===== src/rtl/alu_op_sequencer_pkg.sv =====
// Shared constants, state encoding and micro-op payload for the ALU op sequencer.
// Optional performance counters are enabled with `define ALU_SEQ_PERF_EN.
package alu_op_sequencer_pkg;

   localparam int unsigned LOG2_NR   = 3;
   localparam int unsigned OP_BITS   = 3;
   localparam int unsigned PASS_BITS = 3;
   localparam int unsigned NSHIFT    = 2;
   localparam int unsigned REG_BITS  = 8;
   localparam int unsigned PERF_BITS = 16;

   // ALU cycles per pass: one register (single) or a register pair
   localparam int unsigned CYCLES_SINGLE = REG_BITS / NSHIFT;
   localparam int unsigned CYCLES_PAIR   = (2 * REG_BITS) / NSHIFT;

   typedef enum logic [1:0] {
      ST_IDLE = 2'd0,
      ST_RUN  = 2'd1,
      ST_DONE = 2'd2
   } seq_state_e;

   localparam logic [OP_BITS-1:0] OP_ADD = OP_BITS'(0);
   localparam logic [OP_BITS-1:0] OP_ADC = OP_BITS'(1);
   localparam logic [OP_BITS-1:0] OP_SUB = OP_BITS'(2);
   localparam logic [OP_BITS-1:0] OP_SBC = OP_BITS'(3);
   localparam logic [OP_BITS-1:0] OP_AND = OP_BITS'(4);
   localparam logic [OP_BITS-1:0] OP_XOR = OP_BITS'(5);
   localparam logic [OP_BITS-1:0] OP_OR  = OP_BITS'(6);
   localparam logic [OP_BITS-1:0] OP_SHR = OP_BITS'(7);

   typedef struct packed {
      logic [OP_BITS-1:0] op;
      logic [LOG2_NR-1:0] reg1;
      logic [LOG2_NR-1:0] reg2;
      logic               pair;
      logic               ext2;
      logic               update_reg1;
      logic               update_flags;
   } uop_t;

   function automatic int unsigned pass_cycles(input logic pair);
      return pair ? CYCLES_PAIR : CYCLES_SINGLE;
   endfunction

endpackage


===== src/rtl/alu_op_sequencer_if.sv =====
// Decoder/ALU-facing signal bundle of the ALU op sequencer.
interface alu_op_sequencer_if;
   import alu_op_sequencer_pkg::*;

   logic                 req_valid;
   logic                 req_ready;
   logic [OP_BITS-1:0]   req_op;
   logic [LOG2_NR-1:0]   req_reg1;
   logic [LOG2_NR-1:0]   req_reg2;
   logic                 req_pair;
   logic                 req_ext2;
   logic                 req_update_reg1;
   logic                 req_update_flags;
   logic [PASS_BITS-1:0] req_passes;
   logic                 ext_valid;
   logic                 ext_ready;
   logic                 alu_op_done;
   logic                 alu_regfile_en;
   logic                 alu_advance;
   logic [OP_BITS-1:0]   alu_operation;
   logic [LOG2_NR-1:0]   alu_reg1;
   logic [LOG2_NR-1:0]   alu_reg2;
   logic                 alu_pair_op;
   logic                 alu_external_arg2;
   logic                 alu_update_reg1;
   logic                 alu_update_carry_flags;
   logic                 alu_update_other_flags;
   logic                 busy;
   logic                 done;

   modport master (
      output req_valid, req_op, req_reg1, req_reg2, req_pair, req_ext2,
             req_update_reg1, req_update_flags, req_passes, ext_valid, alu_op_done,
      input  req_ready, ext_ready, alu_regfile_en, alu_advance, alu_operation,
             alu_reg1, alu_reg2, alu_pair_op, alu_external_arg2, alu_update_reg1,
             alu_update_carry_flags, alu_update_other_flags, busy, done
   );

   modport slave (
      input  req_valid, req_op, req_reg1, req_reg2, req_pair, req_ext2,
             req_update_reg1, req_update_flags, req_passes, ext_valid, alu_op_done,
      output req_ready, ext_ready, alu_regfile_en, alu_advance, alu_operation,
             alu_reg1, alu_reg2, alu_pair_op, alu_external_arg2, alu_update_reg1,
             alu_update_carry_flags, alu_update_other_flags, busy, done
   );

endinterface


===== src/rtl/alu_seq_perf_counters.sv =====
// Saturating counters of completed micro-ops and RUN stall cycles.
module alu_seq_perf_counters
   import alu_op_sequencer_pkg::*;
(
   input  logic                 clk,
   input  logic                 reset,
   input  logic                 inc_ops,
   input  logic                 inc_stalls,
   output logic [PERF_BITS-1:0] perf_ops,
   output logic [PERF_BITS-1:0] perf_stalls
);

   always_ff @(posedge clk) begin
      if (reset) begin
         perf_ops    <= '0;
         perf_stalls <= '0;
      end else begin
         if (inc_ops && (perf_ops != '1))
            perf_ops <= perf_ops + PERF_BITS'(1);
         if (inc_stalls && (perf_stalls != '1))
            perf_stalls <= perf_stalls + PERF_BITS'(1);
      end
   end

endmodule


===== src/rtl/alu_op_sequencer.sv =====
// Sequences the bit-serial ALU for one latched micro-op, with stalls and repeat passes.
// `define ALU_SEQ_PERF_EN adds perf_ops/perf_stalls saturating counters.
module alu_op_sequencer
   import alu_op_sequencer_pkg::*;
(
   input  logic                 clk,
   input  logic                 reset,
   alu_op_sequencer_if.slave    bus
`ifdef ALU_SEQ_PERF_EN
   ,
   output logic [PERF_BITS-1:0] perf_ops,
   output logic [PERF_BITS-1:0] perf_stalls
`endif
);

   seq_state_e           state_q, state_d;
   uop_t                 uop_q;
   logic [PASS_BITS-1:0] pass_q, pass_d;
   logic                 load_c;
   logic                 go_c;
   logic                 ready_c, busy_c, done_c, ext_ready_c, flags_c;

   always_ff @(posedge clk) begin
      if (reset) begin
         state_q <= ST_IDLE;
         pass_q  <= '0;
      end else begin
         state_q <= state_d;
         pass_q  <= pass_d;
      end
   end

   // Micro-op fields stay frozen from acceptance until the next acceptance
   always_ff @(posedge clk) begin
      if (reset) begin
         uop_q <= '0;
      end else if (load_c) begin
         uop_q.op           <= bus.req_op;
         uop_q.reg1         <= bus.req_reg1;
         uop_q.reg2         <= bus.req_reg2;
         uop_q.pair         <= bus.req_pair;
         uop_q.ext2         <= bus.req_ext2;
         uop_q.update_reg1  <= bus.req_update_reg1;
         uop_q.update_flags <= bus.req_update_flags;
      end
   end

   always_comb begin
      state_d     = state_q;
      pass_d      = pass_q;
      load_c      = 1'b0;
      go_c        = 1'b0;
      ready_c     = 1'b0;
      busy_c      = 1'b0;
      done_c      = 1'b0;
      ext_ready_c = 1'b0;
      flags_c     = 1'b0;
      case (state_q)
         ST_IDLE: begin
            ready_c = 1'b1;
            if (bus.req_valid) begin
               load_c  = 1'b1;
               pass_d  = bus.req_passes;
               state_d = ST_RUN;
            end
         end
         ST_RUN: begin
            busy_c      = 1'b1;
            go_c        = !uop_q.ext2 || bus.ext_valid;
            ext_ready_c = go_c && uop_q.ext2;
            // Flags only follow the final pass of a repeated op
            flags_c     = uop_q.update_flags && (pass_q == '0);
            if (go_c && bus.alu_op_done) begin
               if (pass_q != '0)
                  pass_d = pass_q - PASS_BITS'(1);
               else
                  state_d = ST_DONE;
            end
         end
         ST_DONE: begin
            done_c  = 1'b1;
            state_d = ST_IDLE;
         end
         default: state_d = ST_IDLE;
      endcase
   end

   assign bus.req_ready              = ready_c;
   assign bus.busy                   = busy_c;
   assign bus.done                   = done_c;
   assign bus.alu_advance            = go_c;
   assign bus.alu_regfile_en         = go_c;
   assign bus.ext_ready              = ext_ready_c;
   assign bus.alu_update_carry_flags = flags_c;
   assign bus.alu_update_other_flags = flags_c;
   assign bus.alu_operation          = uop_q.op;
   assign bus.alu_reg1               = uop_q.reg1;
   assign bus.alu_reg2               = uop_q.reg2;
   assign bus.alu_pair_op            = uop_q.pair;
   assign bus.alu_external_arg2      = uop_q.ext2;
   assign bus.alu_update_reg1        = uop_q.update_reg1;

`ifdef ALU_SEQ_PERF_EN
   alu_seq_perf_counters u_perf (
      .clk         (clk),
      .reset       (reset),
      .inc_ops     (done_c),
      .inc_stalls  (busy_c && !go_c),
      .perf_ops    (perf_ops),
      .perf_stalls (perf_stalls)
   );
`endif

endmodule

===== src/flat_wrapper.sv =====
// flat-port wrapper written by rule: the top's interface ports become plain ports
module alu_op_sequencer_flat import alu_op_sequencer_pkg::*;
  (clk, reset, bus_req_valid, bus_req_op, bus_req_reg1, bus_req_reg2, bus_req_pair, bus_req_ext2, bus_req_update_reg1, bus_req_update_flags, bus_req_passes, bus_ext_valid, bus_alu_op_done, bus_req_ready, bus_ext_ready, bus_alu_regfile_en, bus_alu_advance, bus_alu_operation, bus_alu_reg1, bus_alu_reg2, bus_alu_pair_op, bus_alu_external_arg2, bus_alu_update_reg1, bus_alu_update_carry_flags, bus_alu_update_other_flags, bus_busy, bus_done);
  alu_op_sequencer_if bus_i ();
  input  logic clk;
  input  logic reset;
  input wire logic [$bits(bus_i.req_valid)-1:0] bus_req_valid;
  input wire logic [$bits(bus_i.req_op)-1:0] bus_req_op;
  input wire logic [$bits(bus_i.req_reg1)-1:0] bus_req_reg1;
  input wire logic [$bits(bus_i.req_reg2)-1:0] bus_req_reg2;
  input wire logic [$bits(bus_i.req_pair)-1:0] bus_req_pair;
  input wire logic [$bits(bus_i.req_ext2)-1:0] bus_req_ext2;
  input wire logic [$bits(bus_i.req_update_reg1)-1:0] bus_req_update_reg1;
  input wire logic [$bits(bus_i.req_update_flags)-1:0] bus_req_update_flags;
  input wire logic [$bits(bus_i.req_passes)-1:0] bus_req_passes;
  input wire logic [$bits(bus_i.ext_valid)-1:0] bus_ext_valid;
  input wire logic [$bits(bus_i.alu_op_done)-1:0] bus_alu_op_done;
  output wire logic [$bits(bus_i.req_ready)-1:0] bus_req_ready;
  output wire logic [$bits(bus_i.ext_ready)-1:0] bus_ext_ready;
  output wire logic [$bits(bus_i.alu_regfile_en)-1:0] bus_alu_regfile_en;
  output wire logic [$bits(bus_i.alu_advance)-1:0] bus_alu_advance;
  output wire logic [$bits(bus_i.alu_operation)-1:0] bus_alu_operation;
  output wire logic [$bits(bus_i.alu_reg1)-1:0] bus_alu_reg1;
  output wire logic [$bits(bus_i.alu_reg2)-1:0] bus_alu_reg2;
  output wire logic [$bits(bus_i.alu_pair_op)-1:0] bus_alu_pair_op;
  output wire logic [$bits(bus_i.alu_external_arg2)-1:0] bus_alu_external_arg2;
  output wire logic [$bits(bus_i.alu_update_reg1)-1:0] bus_alu_update_reg1;
  output wire logic [$bits(bus_i.alu_update_carry_flags)-1:0] bus_alu_update_carry_flags;
  output wire logic [$bits(bus_i.alu_update_other_flags)-1:0] bus_alu_update_other_flags;
  output wire logic [$bits(bus_i.busy)-1:0] bus_busy;
  output wire logic [$bits(bus_i.done)-1:0] bus_done;
  assign bus_i.req_valid = bus_req_valid;
  assign bus_i.req_op = bus_req_op;
  assign bus_i.req_reg1 = bus_req_reg1;
  assign bus_i.req_reg2 = bus_req_reg2;
  assign bus_i.req_pair = bus_req_pair;
  assign bus_i.req_ext2 = bus_req_ext2;
  assign bus_i.req_update_reg1 = bus_req_update_reg1;
  assign bus_i.req_update_flags = bus_req_update_flags;
  assign bus_i.req_passes = bus_req_passes;
  assign bus_i.ext_valid = bus_ext_valid;
  assign bus_i.alu_op_done = bus_alu_op_done;
  assign bus_req_ready = bus_i.req_ready;
  assign bus_ext_ready = bus_i.ext_ready;
  assign bus_alu_regfile_en = bus_i.alu_regfile_en;
  assign bus_alu_advance = bus_i.alu_advance;
  assign bus_alu_operation = bus_i.alu_operation;
  assign bus_alu_reg1 = bus_i.alu_reg1;
  assign bus_alu_reg2 = bus_i.alu_reg2;
  assign bus_alu_pair_op = bus_i.alu_pair_op;
  assign bus_alu_external_arg2 = bus_i.alu_external_arg2;
  assign bus_alu_update_reg1 = bus_i.alu_update_reg1;
  assign bus_alu_update_carry_flags = bus_i.alu_update_carry_flags;
  assign bus_alu_update_other_flags = bus_i.alu_update_other_flags;
  assign bus_busy = bus_i.busy;
  assign bus_done = bus_i.done;
  alu_op_sequencer u_core (.clk(clk), .reset(reset), .bus(bus_i));
endmodule

===== config.mk =====
export PLATFORM = ihp-sg13g2
export DESIGN_NAME = alu_op_sequencer_flat
export DESIGN_NICKNAME = d
export VERILOG_FILES = /design/src/rtl/alu_op_sequencer_pkg.sv /design/src/rtl/alu_op_sequencer_if.sv /design/src/rtl/alu_seq_perf_counters.sv /design/src/rtl/alu_op_sequencer.sv /design/src/flat_wrapper.sv
export SDC_FILE = /design/constraint.sdc
export NUM_CORES = 1
export LEC_CHECK = 0
export BUFFER_PORTS_ARGS = -buffer_cell sg13g2_buf_2
export CAP_MARGIN = 25
export CELL_PAD_IN_SITES_DETAIL_PLACEMENT = 2
export CELL_PAD_IN_SITES_GLOBAL_PLACEMENT = 2
export CORE_AREA = 18 18 89 99
export DETAILED_ROUTE_END_ITERATION = 10
export DIE_AREA = 0 0 107 117
export MAX_ROUTING_LAYER = Metal4
export PLACE_DENSITY_LB_ADDON = 0.2
export SLEW_MARGIN = 20
export SYNTH_ARGS = -nofsm -noshare
export SYNTH_HDL_FRONTEND = slang
export SYNTH_SLANG_ARGS = --single-unit

===== constraint.sdc =====
create_clock -name clk -period 1.7 [get_ports clk]
set_input_delay 0.34 -clock clk [delete_from_list [all_inputs] [get_ports clk]]
set_output_delay 0.34 -clock clk [all_outputs]
set_load 0.03 [all_outputs]

===== ihp-sg13g2_excerpts/config.mk =====
# Excerpt of ihp-sg13g2/config.mk
# A value set with ?= is a default, which the design's own settings replace.
export DONT_USE_CELLS += \
sg13g2_lgcp_1 \
sg13g2_sighold \
sg13g2_slgcp_1 \
sg13g2_dfrbp_2
export MIN_ROUTING_LAYER    ?= Metal2
export MAX_ROUTING_LAYER    ?= Metal5

===== ihp-sg13g2_excerpts/tech.lef =====
# Excerpt of ihp-sg13g2/lef/sg13g2_tech.lef
LAYER Metal1
  TYPE ROUTING ;
  DIRECTION HORIZONTAL ;
  PITCH 0.42 ;
  WIDTH 0.16 ;
END Metal1
LAYER Metal2
  TYPE ROUTING ;
  DIRECTION VERTICAL ;
  PITCH 0.48 ;
  WIDTH 0.20 ;
END Metal2
LAYER Metal3
  TYPE ROUTING ;
  DIRECTION HORIZONTAL ;
  PITCH 0.42 ;
  WIDTH 0.20 ;
END Metal3
LAYER Metal4
  TYPE ROUTING ;
  DIRECTION VERTICAL ;
  PITCH 0.48 ;
  WIDTH 0.20 ;
END Metal4
LAYER Metal5
  TYPE ROUTING ;
  DIRECTION HORIZONTAL ;
  PITCH 0.42 ;
  WIDTH 0.20 ;
END Metal5
# Excerpt of ihp-sg13g2/lef/sg13g2_stdcell.lef
SITE CoreSite
  CLASS CORE ;
  SIZE 0.48 BY 3.78 ;
END CoreSite

===== ihp-sg13g2_excerpts/setRC.tcl =====
# Excerpt of ihp-sg13g2/setRC.tcl
# Resistance in kohm and capacitance in pF, per um of wire. Final timing uses extracted values instead.
set_layer_rc -layer Metal2 -resistance 2.53519E-03 -capacitance 1.69121E-04
set_layer_rc -layer Metal3 -resistance 1.54329E-03 -capacitance 1.82832E-04
set_layer_rc -layer Metal4 -resistance 6.31424E-04 -capacitance 1.66454E-04
set_layer_rc -layer Metal5 -resistance 6.84051E-04 -capacitance 8.57431E-05
set_wire_rc -signal -resistance 2.07259E-03 -capacitance 1.73072E-04
set_wire_rc -clock -resistance 2.48603E-03 -capacitance 1.44812E-04

===== ihp-sg13g2_excerpts/cells.lib =====
/* Parts of the Liberty data used for synthesis and timing (excerpt, values as in the source).
   Cells: for some kinds of gate, the type with the most instances after synthesis of run 1. It also
   covers part of the worst setup path after layout of run 1. Delay tables are given for some arcs
   of that path. Everything else is left out. */
/* ihp-sg13g2/lib/sg13g2_stdcell_typ_1p20V_25C.lib */
library (sg13g2_stdcell_typ_1p20V_25C) {
  delay_model : table_lookup;
  capacitive_load_unit (1,pf);
  leakage_power_unit : "1pW";
  time_unit : "1ns";
  voltage_unit : "1V";
  nom_temperature : 25;
  nom_voltage : 1.2;
  operating_conditions (sg13g2_stdcell_typ_1p20V_25C) {
    process : 1;
    temperature : 25;
    voltage : 1.2;
  }
  lu_table_template (TIMING_DELAY_7x7ds1) {
    variable_1 : input_net_transition;
    variable_2 : total_output_net_capacitance;
  }
  cell (sg13g2_a21oi_1) {
    area : 9.072;
    cell_leakage_power : 114.477;
    pin (Y) {
      direction : "output";
      function : "!((A1*A2)+B1)";
      max_capacitance : 0.3;
    }
    pin (A1) {
      direction : "input";
      capacitance : 0.00301392;
    }
    pin (A2) {
      direction : "input";
      capacitance : 0.00304949;
    }
    pin (B1) {
      direction : "input";
      capacitance : 0.00287829;
    }
  }
  cell (sg13g2_buf_1) {
    area : 7.2576;
    pin (X) {
      direction : "output";
      function : "A";
      max_capacitance : 0.3;
      timing () {
        related_pin : "A";
        timing_sense : positive_unate;
        timing_type : combinational;
        cell_rise (TIMING_DELAY_7x7ds1) {
          index_1 ("0.0186, 0.0966, 0.174, 0.3294, 0.6408, 1.263, 2.5074");
          index_2 ("0.001, 0.0234, 0.039, 0.0648, 0.108, 0.18, 0.3");
          values ( \
            "0.0497009, 0.115315, 0.158891, 0.230819, 0.350969, 0.551218, 0.884669", \
            "0.0829743, 0.149228, 0.192875, 0.26469, 0.385024, 0.585176, 0.91895", \
            "0.103788, 0.170779, 0.214343, 0.286279, 0.406452, 0.606907, 0.940268", \
            "0.132908, 0.202704, 0.246186, 0.317797, 0.437829, 0.63809, 0.971759", \
            "0.172056, 0.249008, 0.292117, 0.363637, 0.483223, 0.683356, 1.01661", \
            "0.224761, 0.315172, 0.358203, 0.429152, 0.5489, 0.747993, 1.08054", \
            "0.295565, 0.406667, 0.45348, 0.525325, 0.64542, 0.845755, 1.1786" \
          );
        }
      }
    }
    pin (A) {
      direction : "input";
      capacitance : 0.00226339;
    }
  }
  cell (sg13g2_dfrbpq_1) {
    area : 48.9888;
    cell_leakage_power : 510.516;
    pin (Q) {
      direction : "output";
      function : "IQ";
      max_capacitance : 0.3;
      timing () {
        related_pin : "CLK";
        timing_sense : non_unate;
        timing_type : rising_edge;
        cell_rise (TIMING_DELAY_7x7ds1) {
          index_1 ("0.0186, 0.0966, 0.174, 0.3294, 0.6408, 1.263, 2.5074");
          index_2 ("0.001, 0.0234, 0.039, 0.0648, 0.108, 0.18, 0.3");
          values ( \
            "0.156312, 0.221556, 0.264872, 0.336742, 0.456284, 0.655461, 0.98727", \
            "0.193883, 0.259702, 0.303134, 0.374646, 0.494267, 0.693571, 1.02603", \
            "0.219552, 0.28525, 0.328671, 0.400172, 0.519756, 0.718981, 1.05283", \
            "0.258003, 0.323679, 0.367198, 0.438686, 0.558207, 0.75734, 1.0894", \
            "0.313349, 0.378983, 0.422406, 0.494019, 0.613563, 0.812697, 1.14462", \
            "0.389671, 0.455303, 0.498808, 0.570266, 0.689911, 0.889149, 1.22102", \
            "0.492522, 0.55849, 0.601935, 0.673454, 0.793027, 0.992345, 1.32417" \
          );
        }
      }
    }
    pin (CLK) {
      direction : "input";
      capacitance : 0.00276968;
    }
    pin (D) {
      direction : "input";
      capacitance : 0.00141962;
    }
    pin (RESET_B) {
      direction : "input";
      capacitance : 0.00508666;
    }
    ff (IQ,IQN) {
      clear : "RESET_B'";
      clocked_on : "CLK";
      next_state : "D";
    }
  }
  cell (sg13g2_nand2_1) {
    area : 7.2576;
    cell_leakage_power : 81.2456;
    pin (Y) {
      direction : "output";
      function : "!(A*B)";
      max_capacitance : 0.3;
    }
    pin (A) {
      direction : "input";
      capacitance : 0.00288593;
    }
    pin (B) {
      direction : "input";
      capacitance : 0.00297812;
    }
  }
  cell (sg13g2_nor2b_1) {
    area : 9.072;
    pin (Y) {
      direction : "output";
      function : "!(A+!B_N)";
      max_capacitance : 0.3;
      timing () {
        related_pin : "B_N";
        timing_sense : positive_unate;
        timing_type : combinational;
        cell_rise (TIMING_DELAY_7x7ds1) {
          index_1 ("0.0186, 0.0966, 0.174, 0.3294, 0.6408, 1.263, 2.5074");
          index_2 ("0.001, 0.0234, 0.039, 0.0648, 0.108, 0.18, 0.3");
          values ( \
            "0.0718906, 0.203199, 0.292994, 0.441362, 0.689935, 1.10338, 1.79305", \
            "0.105429, 0.236985, 0.327056, 0.475574, 0.724119, 1.13847, 1.82787", \
            "0.126989, 0.258726, 0.348764, 0.49739, 0.746092, 1.15988, 1.85035", \
            "0.15766, 0.290193, 0.380441, 0.529099, 0.777586, 1.19165, 1.88131", \
            "0.199678, 0.335331, 0.425212, 0.574097, 0.822785, 1.23694, 1.92687", \
            "0.257633, 0.399417, 0.489182, 0.638048, 0.887326, 1.3009, 1.99071", \
            "0.33249, 0.488753, 0.578974, 0.728364, 0.977157, 1.39116, 2.08124" \
          );
        }
      }
    }
    pin (A) {
      direction : "input";
      capacitance : 0.00292348;
    }
    pin (B_N) {
      direction : "input";
      capacitance : 0.00226593;
    }
  }
}

# == The excerpt's cells in the synthesized netlist of run 1 ==
# synth_cells_by_type
lib_cell,count,total_area_um2
nand2_1,28,203.2
dfrbpq_1,18,881.8
a21oi_1,16,145.2
buf_1,14,101.6
nor2b_1,2,18.1
types not in the excerpt (16),32,319.3
total,110,1669.2

# == Worst setup path after layout of run 1, arc by arc ==
# With extracted wires. A load is pins plus wire; the timer also models wire resistance, so a delay can differ from the table's value at that load.
# layout_launch
path_kind,reg2out
launch_clk_at_ns,0.1849
# layout_arcs
lib_cell,pins,edge_in_out,input_wire_delay_ns,in_slew_ns,fanout,output_load_pF,arc_delay_ns
dfrbpq_1,CLK->Q,rise->rise,0.0000,0.0376,8,0.0311,0.2520
nor2b_1,B_N->Y,rise->rise,0.0006,0.1318,4,0.0173,0.2110
buf_1,A->X,rise->rise,0.0002,0.1626,6,0.0285,0.1817
buf_2,A->X,rise->rise,0.0003,0.1226,1,0.0321,0.1500
# layout_capture
t_arrival_ns,0.9812
required_ns,1.3600
path_slack_ns,0.3788

==> summary.md, run 1 <==
| Metric | Value |
|---|---|
| Die area | `12,500 um2` |
| Post_cts resized | `0` |
| Reg power frac | `61.6%` |
| MaxCap Viol Count | `0` |
| Hpwl dp | `3230 um` |
| Comb pwr share | `17.3%` |
| Residual DRC | `0` |
| Port bufs | `40` |
| RSZ-0062 raised after global routing | `no` |
| Crit-path cells | `nor2b_1 > buf_1 > buf_2` |
| CTS H-tree lvls | `2` |
| Kind of critical path | `reg2out` |
| YS warnings | `1` |
| Clock share of power | `21.0%` |
| Final core occ | `38.6%` |
| Post-synthesis sequential area ratio | `52.8%` |
| R2r worst-path depth | `5` |
| Dpl ws | `452 ps` |
| Synth Instances | `110` |
| Critical path endpoint | `bus_busy` |
| CP Data Required Time | `1360 ps` |
| Clock Root Buffer | `buf_4` |
| CP max stage cell | `dfrbpq_1` |
| Distinct cells, synth | `21` |
| Fraction of layout cells with a size suffix above 1 | `28.0%` |
| Antenna cells | `0` |
| NetSw | `0.232 mW` |
| Critical path buffers and inverters | `2` |
| Worst slew pin tran | `385 ps` |
| CTS tree | `built` |
| Largest net degree at the start of global routing | `9` |
| WP depth | `3` |
| Switch share | `22.5%` |
| R2R Setup Slk | `570 ps` |
| Overall routing resource usage | `6.51%` |
| Fin crit share | `77.7%` |
| Post-route setup slack | `379 ps` |
| Number of vias per cell | `5.04` |
| Final setup violation count | `0` |
| Crit path launch | `u_core.state_q[0]$_SDFFE_PP0P_` |
| Slew Limit Fails | `0` |
| Postcts setup bufs | `0` |
| Die width | `107 um` |
| Status | `completed` |
| CTS clock-pin slew for the worst setup and hold paths | `40 ps` |
| Initial DRC Count | `25` |
| Top delay family on crit path | `buffers and inverters` |
| Area grow syn2layout | `29.6%` |
| Worst-path maximum fanout | `8` |
| Peak VDD IR | `0.00243 V` |
| Mean Syn Cell Area | `15.2 um2` |
| Routed wire length | `3940 um` |
| Post-CTS Hold Fix Bufs | `0` |
| CP max stage delay | `250 ps` |
| Initial antenna violation count | `0` |
| Final setup TNS | `0 ps` |
| Placer Congestion | `0.584` |
| Die Height | `117 um` |
| CTS Buffer Depth | `2` |
| R2R Path End | `u_core.pass_q[0]$_SDFFE_PP0P_` |
| Mapped cell area | `1670 um2` |
| Rel. slew slack | `84.6%` |
| Yosys reg bits | `18` |
| Critical path launch point type | `flip-flop` |
| Clk sink count | `18` |
| Max-fanout violation count | `0` |
| GRT Residual Overflow | `0` |
| Highest Clock Rate | `0.757 GHz` |
| Vias in the first global route | `956` |
| Site Rows | `21` |
| Well Taps | `0` |
| DRT antenna net count | `0` |
| Number of buffers created by CTS | `5` |
| Leak pwr | `215 nW` |
| Worst Path Arrival | `980 ps` |
| Clk Latency, worst-skew pair | `190 ps` |
| Hold Path Class | `reg2reg` |
| DR WL/cell | `24.0 um` |
| Internal power | `0.797 mW` |
| PwrDens | `476 nW/um2` |
| Wire length of the first global-routing pass | `6310 um` |
| Final Hold Fails | `0` |
| Fin nets | `185` |
| Element type at the critical path end | `primary output` |
| # IOs | `41` |
| Core ar. | `5600 um2` |
| R2R Path Start | `u_core.state_q[0]$_SDFFE_PP0P_` |
| Detailed-route via count | `826` |
| First-pass DRT Iterations | `4` |
| Final worst path period need | `1320 ps` |
| Initial core utilization | `29.8%` |
| Worst Clk Skew | `4.40 ps` |
per-stage QoR:
stage / cells / area [um2] / hold slack, ps / power (mW)
6_report: 164 / 2160 / 296 / 1.03
3_5_place_dp: 157 / 2080 / 289 / 0.822
2_1_floorplan: 127 / 1790 / 276 / 0.758
5_1_grt: 164 / 2160 / 311 / 1.08
3_3_place_gp: 157 / 2080 / 284 / 0.816
4_1_cts: 164 / 2160 / 300 / 1.04
cells in the mapped netlist:
| cell | number | area share (%) |
|---|---|---|
| a221oi_1 | 3 | 2.6 |
| dfrbpq_1 | 18 | 53 |
| tiehi | 1 | 0.43 |
| and2_1 | 3 | 1.6 |
| buf_1 | 14 | 6.1 |
| a21oi_1 | 16 | 8.7 |
| nand2_1 | 28 | 12 |
| or3_2 | 1 | 0.87 |
| inv_1 | 3 | 0.98 |
| nand3b_1 | 1 | 0.76 |
| nor3_1 | 4 | 2.2 |
| nor2b_1 | 2 | 1.1 |
| nand3_1 | 1 | 0.54 |
| o21ai_1 | 2 | 1.1 |
| buf_2 | 2 | 1.1 |
| nor2_1 | 5 | 2.2 |
| nand2b_1 | 1 | 0.54 |
| and3_1 | 2 | 1.5 |
| mux2_1 | 1 | 1.1 |
| xnor2_1 | 1 | 0.87 |
| a21o_1 | 1 | 0.76 |
layout by cell type (no fill, tap or decap):
master,instances
o21ai_1,2
a21oi_1,16
nand3b_1,1
inv_1,5
a221oi_1,3
buf_4,5
and3_1,2
nor2_1,5
or3_2,1
buf_2,40
and2_1,3
buf_1,6
nor3_1,4
xnor2_1,1
dfrbpq_1,18
nand3_1,1
a21o_1,1
nand2b_1,1
mux2_1,1
nand2_1,28
nor2b_1,2
tiehi,18
layer usage:
metal   track usage, %  routed length (um)  share of wire, %  up-vias
Metal5               -                   0                 0        -
Metal4               0                  27              0.68        0
Metal3            7.22                1640                42        6
Metal2            12.1                2280                58      363
Metal1               -                   -                 -      457
cell type report:
class,count,area [um2]
Clock buffer,5,72.6
Clock inverter,2,10.9
Fill cell,414,3440
Inverter,3,16.3
Multi-Input combinational cell,72,644
Sequential cell,18,882
Tie cell,18,131
Timing Repair Buffer,46,406
power groups by stage:
| stage | logic (mW) | registers, mW | clock network [mW] |
|---|---|---|---|
| after floorplan | 0.118 | 0.640 | 0 |
| after global placement | 0.177 | 0.639 | 0 |
| after detailed placement | 0.181 | 0.642 | 0 |
| after CTS | 0.182 | 0.635 | 0.224 |
| after global routing | 0.199 | 0.638 | 0.242 |
| final | 0.178 | 0.634 | 0.217 |
state kept, by name, indices dropped and copies added (netlist names):
signal	count
u_core.bus.alu_operation	3
u_core.bus.alu_reg1	3
u_core.bus.alu_reg2	3
u_core.pass_q	3
u_core.state_q	2
u_core.bus.alu_external_arg2	1
u_core.bus.alu_pair_op	1
u_core.bus.alu_update_reg1	1
u_core.uop_q	1
worst register-to-register path: stages, from the launching register on:
cell	delay, ps
dfrbpq_1	250
nor2b_1	210
buf_1	180
nor2_1	50
or3_2	160
a221oi_1	140
kinds of logic after synthesis:
logic type / count (synthesis) / synth area share, %
compound gates: 22 / 13.2
xor+xnor: 1 / 0.870
buf+inv: 19 / 8.15
flops: 18 / 52.8
mux: 1 / 1.09
other cells: 1 / 0.435
simple gates: 48 / 23.5
worst min-delay path by stage:
| stage | cells after the start | to | slack (ps) | from |
|---|---|---|---|---|
| 2_1_floorplan | 2 | u_core.bus.alu_operation[0]$_SDFFE_PP0P_ | 280 | u_core.bus.alu_operation[0]$_SDFFE_PP0P_ |
| 3_3_place_gp | 2 | u_core.uop_q[0]$_SDFFE_PP0P_ | 280 | u_core.uop_q[0]$_SDFFE_PP0P_ |
| 3_5_place_dp | 2 | u_core.uop_q[0]$_SDFFE_PP0P_ | 290 | u_core.uop_q[0]$_SDFFE_PP0P_ |
| 4_1_cts | 2 | u_core.uop_q[0]$_SDFFE_PP0P_ | 300 | u_core.uop_q[0]$_SDFFE_PP0P_ |
| 5_1_grt | 3 | u_core.bus.alu_update_reg1$_SDFFE_PP0P_ | 310 | bus_req_update_reg1 |
| 6_report | 2 | u_core.uop_q[0]$_SDFFE_PP0P_ | 300 | u_core.uop_q[0]$_SDFFE_PP0P_ |
Power figures use the tool's default switching activity.
==> run 2: changes to the inputs <==
ABC_AREA = 1   (was unset)
CORE_AREA = 18 18 93 103   (was 18 18 89 99)
DIE_AREA = 0 0 111 121   (was 0 0 107 117)
clock period = 1.3 ns   (was 1.7 ns; I/O delays follow)
==> run 2 against run 1 <==
  * Die area rose by 7.3%
  * Sequential power rose by 36%
  * Highest routed layer is now Metal3
  * Core utilization fell by 2.3 points
  * Area after synthesis rose by 3.4%
  * Critical path type unchanged
  * Largest cell class unchanged
  * Clock skew fell by 0.77 ps
  * Combinational power rose by 76%
==> summary.md, run 2 <==
| Metric | Value |
|---|---|
| Synth Instances | `120` |
| CTS tree | `built` |
| Status | `completed` |
| Hold Path Class | `in2reg` |
| Antenna cells | `0` |
| Number of vias per cell | `4.87` |
| Internal power | `1.09 mW` |
| YS warnings | `1` |
| Initial antenna violation count | `0` |
| Clk sink count | `18` |
| Leak pwr | `245 nW` |
| Initial core utilization | `27.9%` |
| Worst hold stages | `2` |
| Post-synthesis sequential area ratio | `51.1%` |
| Comb pwr share | `21.5%` |
| CTS clock-pin slew for the worst setup and hold paths | `40 ps` |
| MaxCap Viol Count | `0` |
| Mean Syn Cell Area | `14.4 um2` |
| Kind of critical path | `reg2out` |
| Final setup TNS | `0 ps` |
| Hpwl dp | `3430 um` |
| Fraction of layout cells with a size suffix above 1 | `29.3%` |
| CTS H-tree lvls | `2` |
| Postcts setup bufs | `0` |
| R2R Path Start | `u_core.state_q[1]$_SDFFE_PP0P_` |
| Max-fanout violation count | `0` |
| Area grow syn2layout | `30.3%` |
| Placer Congestion | `0.639` |
| DRT antenna net count | `0` |
| Well Taps | `0` |
| Commonest non-fill, non-tap cell in the layout | `buf_2` |
| Element type at the critical path end | `primary output` |
| Fin crit share | `90.3%` |
| Worst Path Arrival | `910 ps` |
| Switch share | `24.8%` |
| Largest net degree at the start of global routing | `9` |
| Detailed-route via count | `882` |
| Fin nets | `202` |
| Slew Limit Fails | `0` |
| Yosys reg bits | `18` |
| GRT Residual Overflow | `0` |
| Largest cells by area after synthesis | `dfrbpq_1, a21oi_1, o21ai_1` |
| Worst Clk Skew | `3.63 ps` |
| Synth Flop Type | `dfrbpq_1` |
| Wire length of the first global-routing pass | `6350 um` |
| Critical path launch point type | `flip-flop` |
| Final Hold Fails | `0` |
| Biggest area consumer among synthesized cells | `dfrbpq_1` |
| Post-CTS Hold Fix Bufs | `0` |
| Initial DRC Count | `29` |
| RSZ-0062 raised after global routing | `no` |
| Worst-path maximum fanout | `6` |
| PwrDens | `646 nW/um2` |
| Worst slew pin tran | `229 ps` |
| Reg power frac | `59.3%` |
| Clock Root Buffer | `buf_4` |
| Most frequent cell after synthesis | `dfrbpq_1` |
| Final setup violation count | `0` |
| CTS Buffer Depth | `2` |
| Residual DRC | `0` |
| Die width | `111 um` |
| NetSw | `0.360 mW` |
| Rel. slew slack | `90.9%` |
| Highest-count cells in the layout ignoring fill and taps | `buf_2, inv_1, dfrbpq_1, tiehi, a21oi_1` |
| Core ar. | `6190 um2` |
| Die Height | `121 um` |
| Worst hold endpoint | `u_core.pass_q[2]$_SDFFE_PP0P_` |
| Worst Min Path Start | `reset` |
| Die area | `13,400 um2` |
| R2R Path End | `u_core.state_q[0]$_SDFFE_PP0P_` |
| Worst hold slack | `225 ps` |
| Clock share of power | `19.1%` |
| Synth top cells by count | `dfrbpq_1, a21oi_1, inv_1` |
| R2r worst-path depth | `8` |
| Mapped cell area | `1730 um2` |
| Peak VDD IR | `0.00297 V` |
| Site Rows | `22` |
| Distinct cells, synth | `19` |
| R2R Setup Slk | `260 ps` |
| Final worst path period need | `1170 ps` |
| Clk Latency, worst-skew pair | `190 ps` |
| Highest Clock Rate | `0.852 GHz` |
| CP Data Required Time | `1040 ps` |
| Routed wire length | `4170 um` |
| Overall routing resource usage | `6.32%` |
| Number of buffers created by CTS | `5` |
| # IOs | `41` |
| Vias in the first global route | `991` |
| Post_cts resized | `0` |
| Port bufs | `40` |
| DR WL/cell | `23.1 um` |
| First-pass DRT Iterations | `2` |
| Top cell type's share of synthesized area | `51.1%` |
[run 2: changes by cell type after synthesis, sizes merged, moves of 3 or more]
cell    before  now
a221oi       3    0
and2         3    0
o21ai        2   13
inv          3   18
nor2         5    9
nand2       28   14
[run 2: layout make-up]
cell class | count | area, um2
fill | 470 | 3940
sequential | 18 | 882
multi-input combinational | 68 | 602
timing repair buffer | 52 | 450
tie | 18 | 131
inverter | 18 | 99.8
clock buffer | 5 | 72.6
clock inverter | 2 | 10.9
[run 2: worst max-delay path, stage by stage, from the launching register on]
cell,delay [ps]
dfrbpq_1,220
inv_2,60
nand2_2,90
buf_1,120
nor3_1,90
buf_2,150
[run 2: metal layers]
metal / global-route usage, % / routed length (um) / up-vias
Metal4: 0 / 0 / 0
Metal3: 6.77 / 1660 / 0
Metal2: 12.0 / 2510 / 388
Metal5: - / 0 / -
Metal1: - / - / 494
[run 2: how the worst max path moves through the flow]
stage / start / endpoint / slack, ps
finish: u_core.state_q[1]$_SDFFE_PP0P_ / bus_ext_ready / 130
floorplan: u_core.state_q[1]$_SDFFE_PP0P_ / bus_alu_update_other_flags / 70
global placement: u_core.state_q[1]$_SDFFE_PP0P_ / bus_ext_ready / 340
global route: u_core.state_q[1]$_SDFFE_PP0P_ / bus_alu_regfile_en / 40
CTS: u_core.state_q[1]$_SDFFE_PP0P_ / bus_alu_advance / 80
detailed placement: u_core.state_q[1]$_SDFFE_PP0P_ / bus_alu_advance / 290
[run 2: power groups by stage]
| stage | combinational (mW) | clock, mW | sequential, mW |
|---|---|---|---|
| 6_report | 0.313 | 0.278 | 0.861 |
| 5_1_grt | 0.349 | 0.315 | 0.866 |
| 4_1_cts | 0.309 | 0.292 | 0.862 |
| 3_5_place_dp | 0.308 | 0 | 0.870 |
| 3_3_place_gp | 0.300 | 0 | 0.866 |
| 2_1_floorplan | 0.211 | 0 | 0.870 |
[run 2: cells by family (layout without fill, tap and decap cells)]
kind of cell,count (synthesis),after routing,synth area share (%)
buffers and inverters,33,77,13.6
flip-flops,18,18,51.1
AO/OA/AOI/OAI,31,31,16.6
other,1,18,0.421
AND/OR/NAND/NOR,37,37,18.3
[run 2: through the flow]
stage | instances | instance area (um2) | power, mW | worst slack, ps | utilization, %
floorplan | 137 | 1850 | 1.08 | 74.9 | -
global placement | 170 | 2140 | 1.17 | 337 | 34.5
detailed placement | 170 | 2140 | 1.18 | 287 | 34.5
CTS | 177 | 2220 | 1.46 | 75.3 | 35.9
global route | 181 | 2250 | 1.53 | 36.9 | 36.3
finish | 181 | 2250 | 1.45 | 126 | 36.3
==> run 3: changes to the inputs <==
ABC_AREA = 0   (was 1)
CORE_AREA = 18 18 92 102   (was 18 18 93 103)
DIE_AREA = 0 0 110 120   (was 0 0 111 121)
HOLD_SLACK_MARGIN = 0.06   (was unset)
==> run 3 against run 2 <==
  * Hold slack improved by 16 ps
  * Critical path depth decreased by 2
  * Setup slack got worse by 17 ps
  * Die area decreased by 1.7%
  * Clock skew decreased by 0.86 ps
  * Core utilization increased by 0.98 points
  * Global-route usage increased by 0.20 points
  * Clock power increased by 1%
  * Routed wire length decreased by 2.3%
  * First-iteration DRC count decreased by 3.4%
  * Critical endpoint is now bus_alu_update_carry_flags
==> summary.md, run 3 (synthesis results as in run 1) <==
| Metric | Value |
|---|---|
| Status | `completed` |
| Site Rows | `21` |
| Worst Clk Skew | `2.77 ps` |
| Multi-input gate area | `655 um2` |
| DR WL/cell | `24.9 um` |
| Worst slew pin tran | `375 ps` |
| Peak VDD IR | `0.00634 V` |
| Clk sink count | `18` |
| Routed wire length | `4080 um` |
| Port bufs | `40` |
| Clk Latency, worst-skew pair | `190 ps` |
| CP Data Required Time | `1040 ps` |
| MaxCap Viol Count | `0` |
| Number of buffers created by CTS | `5` |
| Area taken by flip-flops and latches | `882 um2` |
| Largest net degree at the start of global routing | `9` |
| Kind of critical path | `reg2out` |
| Rel. slew slack | `85.1%` |
| Post-CTS Hold Fix Bufs | `0` |
| Highest-count cells in the layout ignoring fill and taps | `buf_2, nand2_1, dfrbpq_1, tiehi, a21oi_1` |
| Residual DRC | `0` |
| CTS Buffer Depth | `2` |
| Critical path launch point type | `flip-flop` |
| RSZ-0062 raised after global routing | `no` |
| PnR Total Power | `1.35 mW` |
| CTS clock-pin slew for the worst setup and hold paths | `40 ps` |
| Placer Congestion | `0.624` |
| Fin crit share | `91.6%` |
| First-pass DRT Iterations | `3` |
| Slew Limit Fails | `0` |
| Worst Path Arrival | `930 ps` |
| Fraction of layout cells with a size suffix above 1 | `29.9%` |
| Highest Clock Rate | `0.840 GHz` |
| Die area | `13,200 um2` |
| CTS H-tree lvls | `2` |
| Core ar. | `5830 um2` |
| Well Taps | `0` |
| Final setup violation count | `0` |
| Antenna cells | `0` |
| Commonest non-fill, non-tap cell in the layout | `buf_2` |
| GRT Residual Overflow | `0` |
| Hpwl dp | `3390 um` |
| Fin nets | `185` |
| Die Height | `120 um` |
| Die width | `110 um` |
| Clock Root Buffer | `buf_4` |
| Max-fanout violation count | `0` |
| Detailed-route via count | `838` |
| Leak pwr | `227 nW` |
| CTS tree | `built` |
| Final Hold Fails | `0` |
| Worst-path maximum fanout | `8` |
| Worst hold slack | `241 ps` |
| # IOs | `41` |
| Wire length of the first global-routing pass | `6340 um` |
| Initial core utilization | `28.6%` |
| Area grow syn2layout | `30.3%` |
| Vias in the first global route | `942` |
| Final setup TNS | `0 ps` |
| Number of vias per cell | `5.11` |
| Initial antenna violation count | `0` |
| Hold Path Class | `in2reg` |
| PwrDens | `621 nW/um2` |
| Element type at the critical path end | `primary output` |
| Postcts setup bufs | `0` |
| DRT antenna net count | `0` |
| Initial DRC Count | `28` |
| Final worst path period need | `1190 ps` |
| Overall routing resource usage | `6.52%` |
| FILL cells | `435` |
## run 3: final cells by class
cell class | instances | share of cell area (%)
multi-input cells | 72 | 30.1
inverters | 3 | 0.751
clock inverters | 2 | 0.500
tie cells | 18 | 6.00
repair buffers | 46 | 18.8
flip-flops and latches | 18 | 40.5
clock buffers | 5 | 3.34
## run 3: timing repair
item,4_1_cts,5_1_grt
resized for setup,1,1
setup endpoints to repair,1,2
gates cloned,0,0
## run 3: path summary, 6_finish.rpt
path,start,endpoint,slack (ps),depth (start not counted)
max,u_core.state_q[0]$_SDFFE_PP0P_,bus_alu_update_carry_flags,110,3
min reg2reg,u_core.bus.alu_pair_op$_SDFFE_PP0P_,u_core.bus.alu_pair_op$_SDFFE_PP0P_,300,2
min,bus_req_op[2],u_core.bus.alu_operation[2]$_SDFFE_PP0P_,240,3
max reg2reg,u_core.state_q[0]$_SDFFE_PP0P_,u_core.pass_q[0]$_SDFFE_PP0P_,160,5
## run 3: routing by layer
metal / track usage (%) / up-vias / routed length, um
Metal1: - / 461 / -
Metal3: 6.46 / 0 / 1590
Metal5: - / - / 0
Metal2: 13.1 / 377 / 2490
Metal4: 0 / 0 / 0
## run 3: through the flow
| step | std cells | worst slack, ps | instance area, um2 | util [%] |
|---|---|---|---|---|
| after floorplan | 127 | 140 | 1790 | - |
| after global placement | 157 | 139 | 2080 | 35.7 |
| after detailed placement | 157 | 83.7 | 2080 | 35.7 |
| after CTS | 164 | 39.3 | 2170 | 37.2 |
| after global routing | 164 | 4.22 | 2180 | 37.3 |
| final | 164 | 109 | 2180 | 37.3 |
## run 3: power by group
group	switching (mW)	total, mW	internal, mW
Sequential	0.0247	0.832	0.807
Clock	0.135	0.282	0.146
Combinational	0.146	0.238	0.0929
## run 3: worst max-delay path: stages, from the launching register on
cell and delay, ps:
dfrbpq_1 260, nor2b_2 200, and3_1 160, buf_2 120
